### config.mk
export PLATFORM = ihp-sg13g2
export DESIGN_NAME = add_out_responder
export DESIGN_NICKNAME = d
export VERILOG_FILES = /design/src/rtl/add_out_pkg_hdl.sv /design/src/rtl/add_out_op_fifo.sv /design/src/rtl/add_out_responder.sv
export SDC_FILE = /design/constraint.sdc
export NUM_CORES = 1
export LEC_CHECK = 0
export BUFFER_PORTS_ARGS = -buffer_cell sg13g2_buf_1
export CORE_MARGIN = 35
export CORE_UTILIZATION = 38
export DETAILED_ROUTE_END_ITERATION = 8
export PLACE_DENSITY = 0.65
export SLEW_MARGIN = 5
export SYNTH_ARGS = -nofsm -noshare
export SYNTH_HDL_FRONTEND = slang
export SYNTH_SLANG_ARGS = --single-unit
### constraint.sdc
create_clock -name clk -period 1.4 [get_ports clk]
set_input_delay 0.21 -clock clk [delete_from_list [all_inputs] [get_ports clk]]
set_output_delay 0.21 -clock clk [all_outputs]
set_load 0.01 [all_outputs]
### src/rtl/add_out_pkg_hdl.sv
// Shared types and default constants for the add_out responder.
package add_out_pkg_hdl;

    localparam int ADD_WIDTH_DEFAULT      = 4;
    localparam int FIFO_DEPTH_DEFAULT     = 4;
    localparam int RESULT_LATENCY_DEFAULT = 1;

    // Wide enough for the largest supported latency load value (6).
    localparam int LAT_CNT_W = 3;

    typedef enum logic [1:0] {
        IDLE,
        DRIVE,
        REPORT
    } add_out_resp_state_t;

endpackage

### src/rtl/add_out_op_fifo.sv
// Synchronous operand-pair FIFO with a registered occupancy count.
module add_out_op_fifo #(
    parameter int WIDTH = 8,
    parameter int DEPTH = 4
) (
    input  logic             clk,
    input  logic             rst,
    input  logic             push,
    input  logic [WIDTH-1:0] push_data,
    input  logic             pop,
    output logic [WIDTH-1:0] head,
    output logic             full,
    output logic             empty
);

    localparam int PTR_W = (DEPTH > 1) ? $clog2(DEPTH) : 1;
    localparam int CNT_W = $clog2(DEPTH + 1);

    logic [WIDTH-1:0] mem [DEPTH];
    logic [PTR_W-1:0] wr_ptr;
    logic [PTR_W-1:0] rd_ptr;
    logic [CNT_W-1:0] count;
    logic             push_ok;
    logic             pop_ok;

    // Flags come from the registered count only, so a full FIFO never takes a push
    // in the same cycle it is popped.
    assign full    = (count == CNT_W'(DEPTH));
    assign empty   = (count == '0);
    assign push_ok = push && !full;
    assign pop_ok  = pop && !empty;
    assign head    = mem[rd_ptr];

    always_ff @(posedge clk) begin
        if (push_ok) begin
            mem[wr_ptr] <= push_data;
        end
    end

    always_ff @(posedge clk) begin
        if (!rst) begin
            wr_ptr <= '0;
            rd_ptr <= '0;
            count  <= '0;
        end else begin
            if (push_ok) begin
                wr_ptr <= (wr_ptr == PTR_W'(DEPTH - 1)) ? '0 : wr_ptr + 1'b1;
            end
            if (pop_ok) begin
                rd_ptr <= (rd_ptr == PTR_W'(DEPTH - 1)) ? '0 : rd_ptr + 1'b1;
            end
            case ({push_ok, pop_ok})
                2'b10:   count <= count + 1'b1;
                2'b01:   count <= count - 1'b1;
                default: count <= count;
            endcase
        end
    end

endmodule

### src/rtl/add_out_responder.sv
// Buffers operand pairs, drives them to an external adder, samples the
// result after a fixed latency and reports it with a correctness flag.
module add_out_responder
    import add_out_pkg_hdl::*;
#(
    parameter int ADD_WIDTH      = ADD_WIDTH_DEFAULT,
    parameter int FIFO_DEPTH     = FIFO_DEPTH_DEFAULT,
    parameter int RESULT_LATENCY = RESULT_LATENCY_DEFAULT
) (
    input  logic                 clk,
    input  logic                 rst,
    input  logic                 op_valid,
    output logic                 op_ready,
    input  logic [ADD_WIDTH-1:0] op_a,
    input  logic [ADD_WIDTH-1:0] op_b,
    output logic [ADD_WIDTH-1:0] a,
    output logic [ADD_WIDTH-1:0] b,
    input  logic [ADD_WIDTH-1:0] sum_in,
    input  logic                 cout_in,
    output logic                 res_valid,
    input  logic                 res_ready,
    output logic [ADD_WIDTH:0]   res_sum,
    output logic                 res_mismatch,
    output logic                 busy
);

    localparam int PAIR_W = 2 * ADD_WIDTH;

    add_out_resp_state_t    state;
    logic [LAT_CNT_W-1:0]   lat_cnt;
    logic [PAIR_W-1:0]      head;
    logic                   fifo_full;
    logic                   fifo_empty;
    logic                   pop;
    logic [ADD_WIDTH:0]     sampled;
    logic [ADD_WIDTH:0]     expected;

    assign op_ready = !fifo_full;
    assign pop      = (state == IDLE) && !fifo_empty;
    assign busy     = (state != IDLE) || !fifo_empty;
    assign sampled  = {cout_in, sum_in};
    assign expected = {1'b0, a} + {1'b0, b};

    add_out_op_fifo #(
        .WIDTH (PAIR_W),
        .DEPTH (FIFO_DEPTH)
    ) u_fifo (
        .clk       (clk),
        .rst       (rst),
        .push      (op_valid),
        .push_data ({op_a, op_b}),
        .pop       (pop),
        .head      (head),
        .full      (fifo_full),
        .empty     (fifo_empty)
    );

    // Pops happen only from IDLE, so a result handshake always costs one idle cycle.
    always_ff @(posedge clk) begin
        if (!rst) begin
            state        <= IDLE;
            a            <= '0;
            b            <= '0;
            lat_cnt      <= '0;
            res_valid    <= 1'b0;
            res_sum      <= '0;
            res_mismatch <= 1'b0;
        end else begin
            case (state)
                IDLE: begin
                    if (!fifo_empty) begin
                        {a, b}  <= head;
                        lat_cnt <= LAT_CNT_W'(RESULT_LATENCY - 1);
                        state   <= DRIVE;
                    end
                end
                DRIVE: begin
                    if (lat_cnt == '0) begin
                        res_sum      <= sampled;
                        res_mismatch <= (sampled != expected);
                        res_valid    <= 1'b1;
                        state        <= REPORT;
                    end else begin
                        lat_cnt <= lat_cnt - 1'b1;
                    end
                end
                REPORT: begin
                    if (res_ready) begin
                        res_valid <= 1'b0;
                        state     <= IDLE;
                    end
                end
                default: state <= IDLE;
            endcase
        end
    end

endmodule

==> metrics.txt, run 1 <==
status=complete, but fails checks; failing checks=max-fanout violations; worst vdd ir=7.73 mV; Final TNS setup=0 ns; DRC viols=0; input/output buffers=33; area growth from synthesis to layout=20.9%; initial antenna violation count=0; max-fanout violation count=1; slew margin rel.=0.868; remaining global-route overflow=0; CTS Buffer Depth=2; DR pass1 iterations=4; die height=187 microns; max-cap viol count=0; Tmin final=between 1 and 1.5 ns; CP max FO=8; crit path from=u_fifo.count[0]; fin crit share=0.872; reg2reg end=u_fifo.mem[1][1]; CP max stage cell=dfrbpq_1; post-synthesis instance total=252; Initial Utilization=0.394; Core Footprint=13300 sq um; Max Fclk=0.819 GHz; Setup CP Type=reg2reg; FF+latch count, synth=between 50 and 60; kind of end point of the critical path=flip-flop; H-tree depth=4; Pleak=468 nW; Vias=2013; clock-pin transition on the worst setup and hold timing paths=0.03 ns; filler instances=758; TritonCTS clock tree=built; Final setup viols=0; row count=30; post-synthesis sequential area ratio=0.552; Clock Latency Late Sink=0.33 ns; critical path's largest stage delay=0.26 ns; share of layout cells above drive strength 1=0.0817; Mapped Avg Cell Area=about 21 sq um; clock root cell=buf_4; mapped cell area=about 5200 sq um; first-pass GRT wire length=roughly 14 mm; pin count of the biggest net entering global routing=17; Worst EP arrival=1.44 ns; DIE AREA=35100 sq um; R2R cell count=6; pwr/cell area=910 nW/um^2; Setup crit end=u_fifo.mem[1][1]; vias in the first global route=2135; Register Area=2890 sq um; Resized cells post-CTS=0; Setup Fix Bufs, Post-CTS=0; Yosys warnings=1; clock skew=about 0.0030 ns; layout net count=381; Final ANT Viol Nets=0; total power=slightly below 6 mW; dpl cells=345; GRT Util Overall=0.0357; # Taps=0; gpl congestion=0.510; DRT iter0 DRCs=67; most frequent cells in the layout=dfrbpq_1 (59), tiehi (59), buf_1 (43); Worst-Margin Slew=roughly 0.33 ns; Die X=187 microns; required time worst endpoint=1.61 ns; Slew Limit Fails=0; worst hold path type=in2reg; Hold Fails Final Rpt=0; multi-input logic area=2220 sq um; WL final=8.85 mm; Vias/cell=5.49; crit path launch type=flip-flop; setup slack, reg-to-reg=0.18 ns; CTS Buf Count=17; # IOs=34; CP Cell Sequence=nor2_2, a21oi_2, nand2_2, or2_1, buf_1, mux2_1; fin cells=367; Netlist cell types=37; RSZ-0062 raised after global routing=false; number of antenna diodes=0; post-DP HPWL=6.81 mm; worst r2r src=u_fifo.count[0]; Post-CTS Hold Fix Bufs=0; Clock Sinks=59; DR WL/cell=24.1 microns
layer usage:
layer   wire [microns]  global-route usage  up-vias
Metal1               -                   -     1113
Metal2            4530              0.0820      884
Metal3            4270              0.0627       16
Metal4              48                   0        0
Metal5               0                   0        -
critical path, delay by kind of cell (launching register included):
family | cells | cell delay (ns)
AOI/OAI and AO/OA | 1 | 0.18
muxes | 1 | 0.18
buffers and inverters | 1 | 0.18
and+or+nand+nor | 3 | 0.30
DFF | 1 | 0.26
worst min path at each step:
stage | start | endpoint | slack (ns) | cells past startpoint
2_1_floorplan | lat_cnt[2] | lat_cnt[2] | 0.28 | 2
3_3_place_gp | res_sum[1] | res_sum[1] | 0.28 | 2
3_5_place_dp | res_sum[0] | res_sum[0] | 0.29 | 2
4_1_cts | sum_in[3] | res_sum[3] | 0.06 | 3
5_1_grt | sum_in[3] | res_sum[3] | 0.05 | 3
6_report | sum_in[3] | res_sum[3] | 0.07 | 3
state kept, by name, indices dropped and copies added (netlist names):
| signal | flops |
|---|---|
| u_fifo.mem | 32 |
| res_sum | 5 |
| a | 4 |
| b | 4 |
| lat_cnt | 3 |
| u_fifo.count | 3 |
| state | 2 |
| u_fifo.rd_ptr | 2 |
| u_fifo.wr_ptr | 2 |
| res_mismatch | 1 |
| res_valid | 1 |
cell usage after synthesis, drive strengths merged:
master  instances  area share
a22oi           4      0.0083
nand4           1      0.0021
o21ai           7       0.012
a21o            2      0.0049
nor2           12       0.018
dfrbpq         59        0.55
nand2b          7       0.014
mux4            8       0.058
nor2b           1      0.0017
a221oi          1      0.0028
buf             9       0.015
xor2            2      0.0055
or2             3      0.0055
nand3b          2      0.0049
and2            3      0.0052
nand2          38       0.053
or3             4       0.010
tiehi           1      0.0014
nor4            3       0.010
nor3            7       0.014
or4             1      0.0028
a21oi          21       0.037
nand3           6       0.010
mux2           33        0.11
inv             7      0.0073
xnor2          10       0.028
report_power, final:
part,switching [mW],internal [mW]
registers,0.249,2.88
clock network,0.483,0.870
logic,0.618,0.663
total,1.35,4.41
metrics by stage:
| step | hold WS [ns] | setup slack (ns) | utilization | instance area, sq um |
|---|---|---|---|---|
| 3_3_place_gp | 0.284 | 0.241 | 0.445 | 5910 |
| 4_1_cts | 0.0581 | 0.173 | 0.477 | 6330 |
| 3_5_place_dp | 0.289 | 0.190 | 0.445 | 5910 |
| 5_1_grt | 0.0458 | 0.0946 | 0.477 | 6330 |
| 2_1_floorplan | 0.279 | 0.399 | - | 5660 |
| 6_report | 0.0746 | 0.179 | 0.477 | 6330 |
layout make-up:
class                      instances  area share
sequential                        59       0.457
multi-input combinational        176       0.351
tie                               59      0.0676
timing repair buffer              44      0.0530
clock inverter                     5     0.00430
inverter                           7     0.00602
clock buffer                      17      0.0619
kinds of logic (layout without fill, tap and decap cells):
group                     count (synthesis)  count (layout)  share of synthesized area
AOI/OAI and AO/OA                        35              35                     0.0655
muxes                                    41              41                      0.173
and+or+nand+nor                          88              88                      0.152
DFF                                      59              59                      0.552
buffers and inverters                    16              73                     0.0225
other                                     1              59                    0.00139
xor gates and xnor gates                 12              12                     0.0333
Note: power is estimated with default switching activity, not from simulation.
==> run 2: changes to the inputs <==
CORE_UTILIZATION = 29   (was 38)
PLACE_DENSITY = 0.54   (was 0.65)
==> metrics.txt, run 2 (synthesis gave the netlist of run 1 again) <==
crit path launch type=flip-flop (unchanged); clock skew=0.00739 ns (was 0.00296 ns); first-pass GRT wire length=13.9 mm (was 14.0 mm); status=complete, but fails checks (unchanged); vias in the first global route=2081 (was 2135); area growth from synthesis to layout=21.4% (was 20.9%); clock-pin transition on the worst setup and hold timing paths=0.03 ns (about the same); Final TNS setup=0 ns (unchanged); Pleak=704 nW (was 468 nW); Initial Utilization=0.304 (was 0.394); DIE AREA=41800 sq um (was 35100 sq um); fin crit share=0.856 (was 0.872); post-DP HPWL=6.97 mm (was 6.81 mm); Post-CTS Hold Fix Bufs=0 (unchanged); Pint=4.42 mW (was 4.41 mW); max-cap viol count=0 (unchanged); worst vdd ir=7.91 mV (was 7.73 mV); Flop pwr share=0.542 (was 0.543); sw frac=0.235 (was 0.234); slew margin rel.=0.887 (was 0.868); Final ANT Viol Nets=0 (unchanged); Comb pwr share=0.222 (about the same); utilization after layout=0.369 (was 0.477); max reg flops=32 (unchanged); DRC viols=0 (unchanged); filler instances=1108 (was 758); CP Cell Sequence=nor2_2, a21oi_2, nand2_2, or2_1, buf_1, mux2_1 (unchanged); Die X=204 microns (was 187 microns); Crit path max-delay family=simple AND/OR/NAND/NOR gates (unchanged); GRT Util Overall=0.0300 (was 0.0357); Hold Slack=0.0720 ns (was 0.0746 ns); P_sw=1.36 mW (was 1.35 mW); CTS Buf Count=17 (unchanged); TritonCTS clock tree=built (unchanged); Worst Path Buf+Inv=1 (unchanged); required time worst endpoint=1.61 ns (about the same); Max Fclk=0.834 GHz (was 0.819 GHz); most frequent cells in the layout=dfrbpq_1 (59), tiehi (59), buf_1 (41) (was dfrbpq_1 (59), tiehi (59), buf_1 (43)); CTS Buffer Depth=2 (unchanged); Tmin final=1.20 ns (was 1.22 ns); Largest regs=u_fifo.mem (32), res_sum (5) (unchanged); Clk network pwr share=0.236 (was 0.235); Top reg by flops=u_fifo.mem (unchanged); layout net count=383 (was 381); Worst EP arrival=1.41 ns (was 1.44 ns); CP max stage cell=dfrbpq_1 (unchanged); DR WL/cell=24.4 microns (was 24.1 microns); row count=34 (was 30); die height=204 microns (was 187 microns); max-fanout violation count=1 (unchanged); kind of end point of the critical path=flip-flop (unchanged); WL final=9.00 mm (was 8.85 mm); Worst-Margin Slew=0.284 ns (was 0.332 ns); dpl ws=0.200 ns (was 0.190 ns); Clock Sinks=59 (unchanged); DR pass1 iterations=4 (unchanged); pin count of the biggest net entering global routing=17 (unchanged); number of antenna diodes=0 (unchanged); # IOs=34 (unchanged); input/output buffers=33 (unchanged); pwr/cell area=909 nW/um^2 (was 910 nW/um^2); critical path's largest stage delay=0.26 ns (about the same); share of layout cells above drive strength 1=0.0921 (was 0.0817); clock root cell=buf_4 (unchanged); Hold Fails Final Rpt=0 (unchanged); DRT iter0 DRCs=42 (was 67); Vias/cell=5.28 (was 5.49); Setup CP Type=reg2reg (unchanged); initial antenna violation count=0 (unchanged); Clock Latency Late Sink=0.33 ns (about the same); remaining global-route overflow=0 (unchanged); RSZ-0062 raised after global routing=false (unchanged); Core Footprint=17200 sq um (was 13300 sq um); H-tree depth=4 (unchanged); gpl congestion=0.490 (was 0.510); CP max FO=8 (unchanged); Final setup viols=0 (unchanged); # Taps=0 (unchanged); worst hold path type=in2reg (unchanged); Slew Limit Fails=0 (unchanged); Final WS setup=0.201 ns (was 0.179 ns); failing checks=max-fanout violations (unchanged); Vias=1950 (was 2013); Setup Fix Bufs, Post-CTS=0 (unchanged); Resized cells post-CTS=0 (unchanged)
run 2: changes by cell type in the layout (fill, tap and decap cells not counted):
cell / previous run / this run
buf_1: 43 / 41
buf_2: 0 / 4
run 2: final timing paths:
| kind | from | endpoint | slack [ns] | cells past startpoint |
|---|---|---|---|---|
| worst max-delay path | u_fifo.count[0] | u_fifo.mem[1][0] | 0.20 | 6 |
| worst min-delay path | sum_in[3] | res_sum[3] | 0.07 | 3 |
| worst max register to register | u_fifo.count[0] | u_fifo.mem[1][0] | 0.20 | 6 |
| worst min register to register | res_sum[1] | res_sum[1] | 0.29 | 2 |
run 2: area by class of cell:
type | count | area, sq um | area share
sequential | 59 | 2890 | 0.455
tie | 59 | 428 | 0.0674
clock inverter | 5 | 27.2 | 0.00428
clock buffer | 17 | 392 | 0.0617
inverter | 7 | 38.1 | 0.00600
multi-input combinational | 176 | 2220 | 0.349
timing repair buffer | 46 | 357 | 0.0563
run 2: power groups by stage:
stage	logic (mW)	clock network, mW	registers [mW]
after floorplan	0.972	0	3.10
after global placement	1.30	0	3.15
after detailed placement	1.31	0	3.16
after CTS	1.32	1.39	3.14
after global routing	1.45	1.46	3.18
final	1.28	1.36	3.13
run 2: worst reg2reg max path: stages, from the launching register on:
cell and delay (ns):
dfrbpq_1 0.26, nor2_2 0.08, a21oi_2 0.17, nand2_2 0.09
or2_1 0.13, buf_1 0.18, mux2_1 0.18
run 2: metrics by stage:
stage	std cells	total power [mW]	cell area (sq um)
after floorplan	310	4.07	5660
after global placement	347	4.45	5930
after global routing	369	6.09	6350
after detailed placement	347	4.48	5930
final	369	5.78	6350
after CTS	369	5.85	6350
run 2: layer usage:
metal   part of all wire  GRT usage  vias to the layer above  wire [microns]
Metal3              0.47     0.0525                        0            4200
Metal4                 0          0                        0               0
Metal2              0.53     0.0690                      840            4800
Metal5                 0          0                        -               0
Metal1                 -          -                     1110               -
==> run 3: changes to the inputs <==
PLACE_DENSITY = 0.55   (was 0.54)
clock period = 1.05 ns   (was 1.4 ns; I/O delays follow)
==> metrics.txt, run 3 (synthesis gave the netlist of run 1 again) <==
CTS Buf Count=17 (unchanged); die height=204 microns (unchanged); most frequent cells in the layout=tiehi (59), buf_1 (56), dfrbpq_1 (54) (was dfrbpq_1 (59), tiehi (59), buf_1 (41)); pwr/cell area=1200 nW/um^2 (was 909 nW/um^2); Hold Fails Final Rpt=0 (unchanged); CTS Buffer Depth=2 (unchanged); status=complete, but fails checks (unchanged); Placed Area=6120 sq um (was 5930 sq um); Die X=204 microns (unchanged); number of antenna diodes=0 (unchanged); CP max FO=4 (was 8); Max Fclk=0.982 GHz; gpl congestion=0.499 (was 0.490); worst r2r src=u_fifo.count[1] (was u_fifo.count[0]); most common cell after layout, fill and taps aside=tiehi; crit path launch type=flip-flop (unchanged); clock skew=0.0109 ns (was 0.00739 ns); clock root cell=buf_4 (unchanged); max-cap viol count=0 (unchanged); area growth from synthesis to layout=26.9% (was 21.4%); DRC viols=0 (unchanged); DRT iter0 DRCs=65 (was 42); kind of end point of the critical path=output pin (was flip-flop); Clock Latency Late Sink=0.33 ns (about the same); Core Footprint=17200 sq um (unchanged); Vias=2091 (was 1950); Metal4 GRT Util=0 (unchanged); Initial Utilization=0.304 (unchanged); DIE AREA=41800 sq um (unchanged); # Taps=0 (unchanged); TritonCTS clock tree=built (unchanged); CP max stage cell=dfrbpq_2 (was dfrbpq_1); CP Cell Sequence=nor3_2, buf_2, nand2_2, buf_8 (was nor2_2, a21oi_2, nand2_2, or2_1, buf_1, mux2_1); reg2reg end=u_fifo.count[1] (was u_fifo.mem[1][0]); Metal3 GRT Util=0.0582 (was 0.0525); max-fanout violation count=1 (unchanged); critical path's largest stage delay=0.20 ns (was 0.26 ns); fin cells=393 (was 369); WL final=9.51 mm (was 9.00 mm); Slew Limit Fails=0 (unchanged); Setup CP Type=reg2out (was reg2reg); DR pass1 iterations=4 (unchanged); share of layout cells above drive strength 1=0.127 (was 0.0921); required time worst endpoint=0.89 ns (was 1.61 ns); Largest regs=u_fifo.mem (32), res_sum (5) (unchanged); Vias/cell=5.32 (was 5.28); Worst EP arrival=0.86 ns (was 1.41 ns); Top reg by flops=u_fifo.mem (unchanged); filler instances=1092 (was 1108); GR Layer Usage Metal2=0.0706 (was 0.0690); H-tree depth=4 (unchanged); fin area=6640 sq um (was 6350 sq um); Hold Slack=0.0163 ns (was 0.0720 ns); worst hold path type=in2reg (unchanged); DR WL/cell=24.2 microns (was 24.4 microns); pin count of the biggest net entering global routing=17 (unchanged); vias in the first global route=2269 (was 2081); first-pass GRT wire length=14.9 mm (was 13.9 mm); slew margin rel.=0.922 (was 0.887); setup slack, reg-to-reg=0.05 ns (was 0.20 ns); Final ANT Viol Nets=0 (unchanged); clock-pin transition on the worst setup and hold timing paths=0.03 ns (about the same); failing checks=max-fanout violations (unchanged); input/output buffers=33 (unchanged); Final setup viols=0 (unchanged); Setup crit end=busy (was u_fifo.mem[1][0]); GRT Util Overall=0.0319 (was 0.0300); dpl cells=364 (was 347); Worst-Margin Slew=0.195 ns (was 0.284 ns); total power=7.99 mW (was 5.78 mW); max reg flops=32 (unchanged); Tmin final=1.02 ns; GRT busiest layer=Metal2 (unchanged); initial antenna violation count=0 (unchanged); worst vdd ir=10.6 mV (was 7.91 mV); layout net count=407 (was 383); remaining global-route overflow=0 (unchanged); post-DP HPWL=7.25 mm (was 6.97 mm); crit path from=u_fifo.count[0] (unchanged); # IOs=34 (unchanged); row count=34 (unchanged); RSZ-0062 raised after global routing=true (was false); fin crit share=0.970; R2R cell count=7 (was 6); Pleak=692 nW (was 704 nW); Clock Sinks=59 (unchanged)
## run 3: critical path, delay by kind of cell (launching register included)
family                 cells  cell delay (ns)
buffers and inverters      2             0.19
flip-flops                 1             0.20
AND/OR/NAND/NOR            2             0.16
## run 3: routing by layer
metal | vias to the layer above | share of wire | wire, microns
Metal3 | 20 | 0.49 | 4690
Metal2 | 905 | 0.49 | 4710
Metal1 | 1166 | - | -
Metal4 | 0 | 0.012 | 113
Metal5 | - | 0 | 0
## run 3: worst min path at each step
| stage | startpoint | slack [ns] | depth (start not counted) | to |
|---|---|---|---|---|
| 5_1_grt | sum_in[3] | 0.002 | 3 | res_sum[3] |
| 2_1_floorplan | rst | 0.24 | 1 | res_valid |
| 3_5_place_dp | res_sum[4] | 0.29 | 2 | res_sum[4] |
| 4_1_cts | sum_in[3] | 0.008 | 3 | res_sum[3] |
| 3_3_place_gp | res_sum[1] | 0.29 | 2 | res_sum[1] |
| 6_report | sum_in[3] | 0.02 | 3 | res_sum[3] |
## run 3: area by class of cell
type | count | area [sq um] | share of cell area
clock buffers | 17 | 392 | 0.0590
clock inverters | 5 | 27.2 | 0.00410
inverters | 7 | 38.1 | 0.00574
multi-input cells | 176 | 2230 | 0.336
flip-flops and latches | 59 | 2900 | 0.437
tie cells | 59 | 428 | 0.0645
repair buffers | 70 | 624 | 0.0940
## run 3: report_power, final
part           switching (mW)  internal [mW]  total [mW]
Sequential              0.284           3.85        4.13
Combinational           0.946           1.10        2.04
Clock                   0.654           1.16        1.81
Total                    1.88           6.11        7.99
## run 3: metrics by stage
stage / TNS (ns) / setup slack [ns] / util
floorplan: 0 / 0.0495 / -
global placement: 0 / 0.0501 / 0.355
detailed placement: 0 / 0.0477 / 0.355
CTS: 0 / 0.00362 / 0.382
global route: -0.0699 / -0.0407 / 0.386
finish: 0 / 0.0317 / 0.386
## run 3: timing repair
item                                    in CTS  in global routing
pin swaps                                    1                 10
resized for setup                            4                  9
hold endpoints to repair                     0                  1
setup buffers                                3                  4
hold buffers                                 0                  1
endpoints found under the setup margin       1                 22
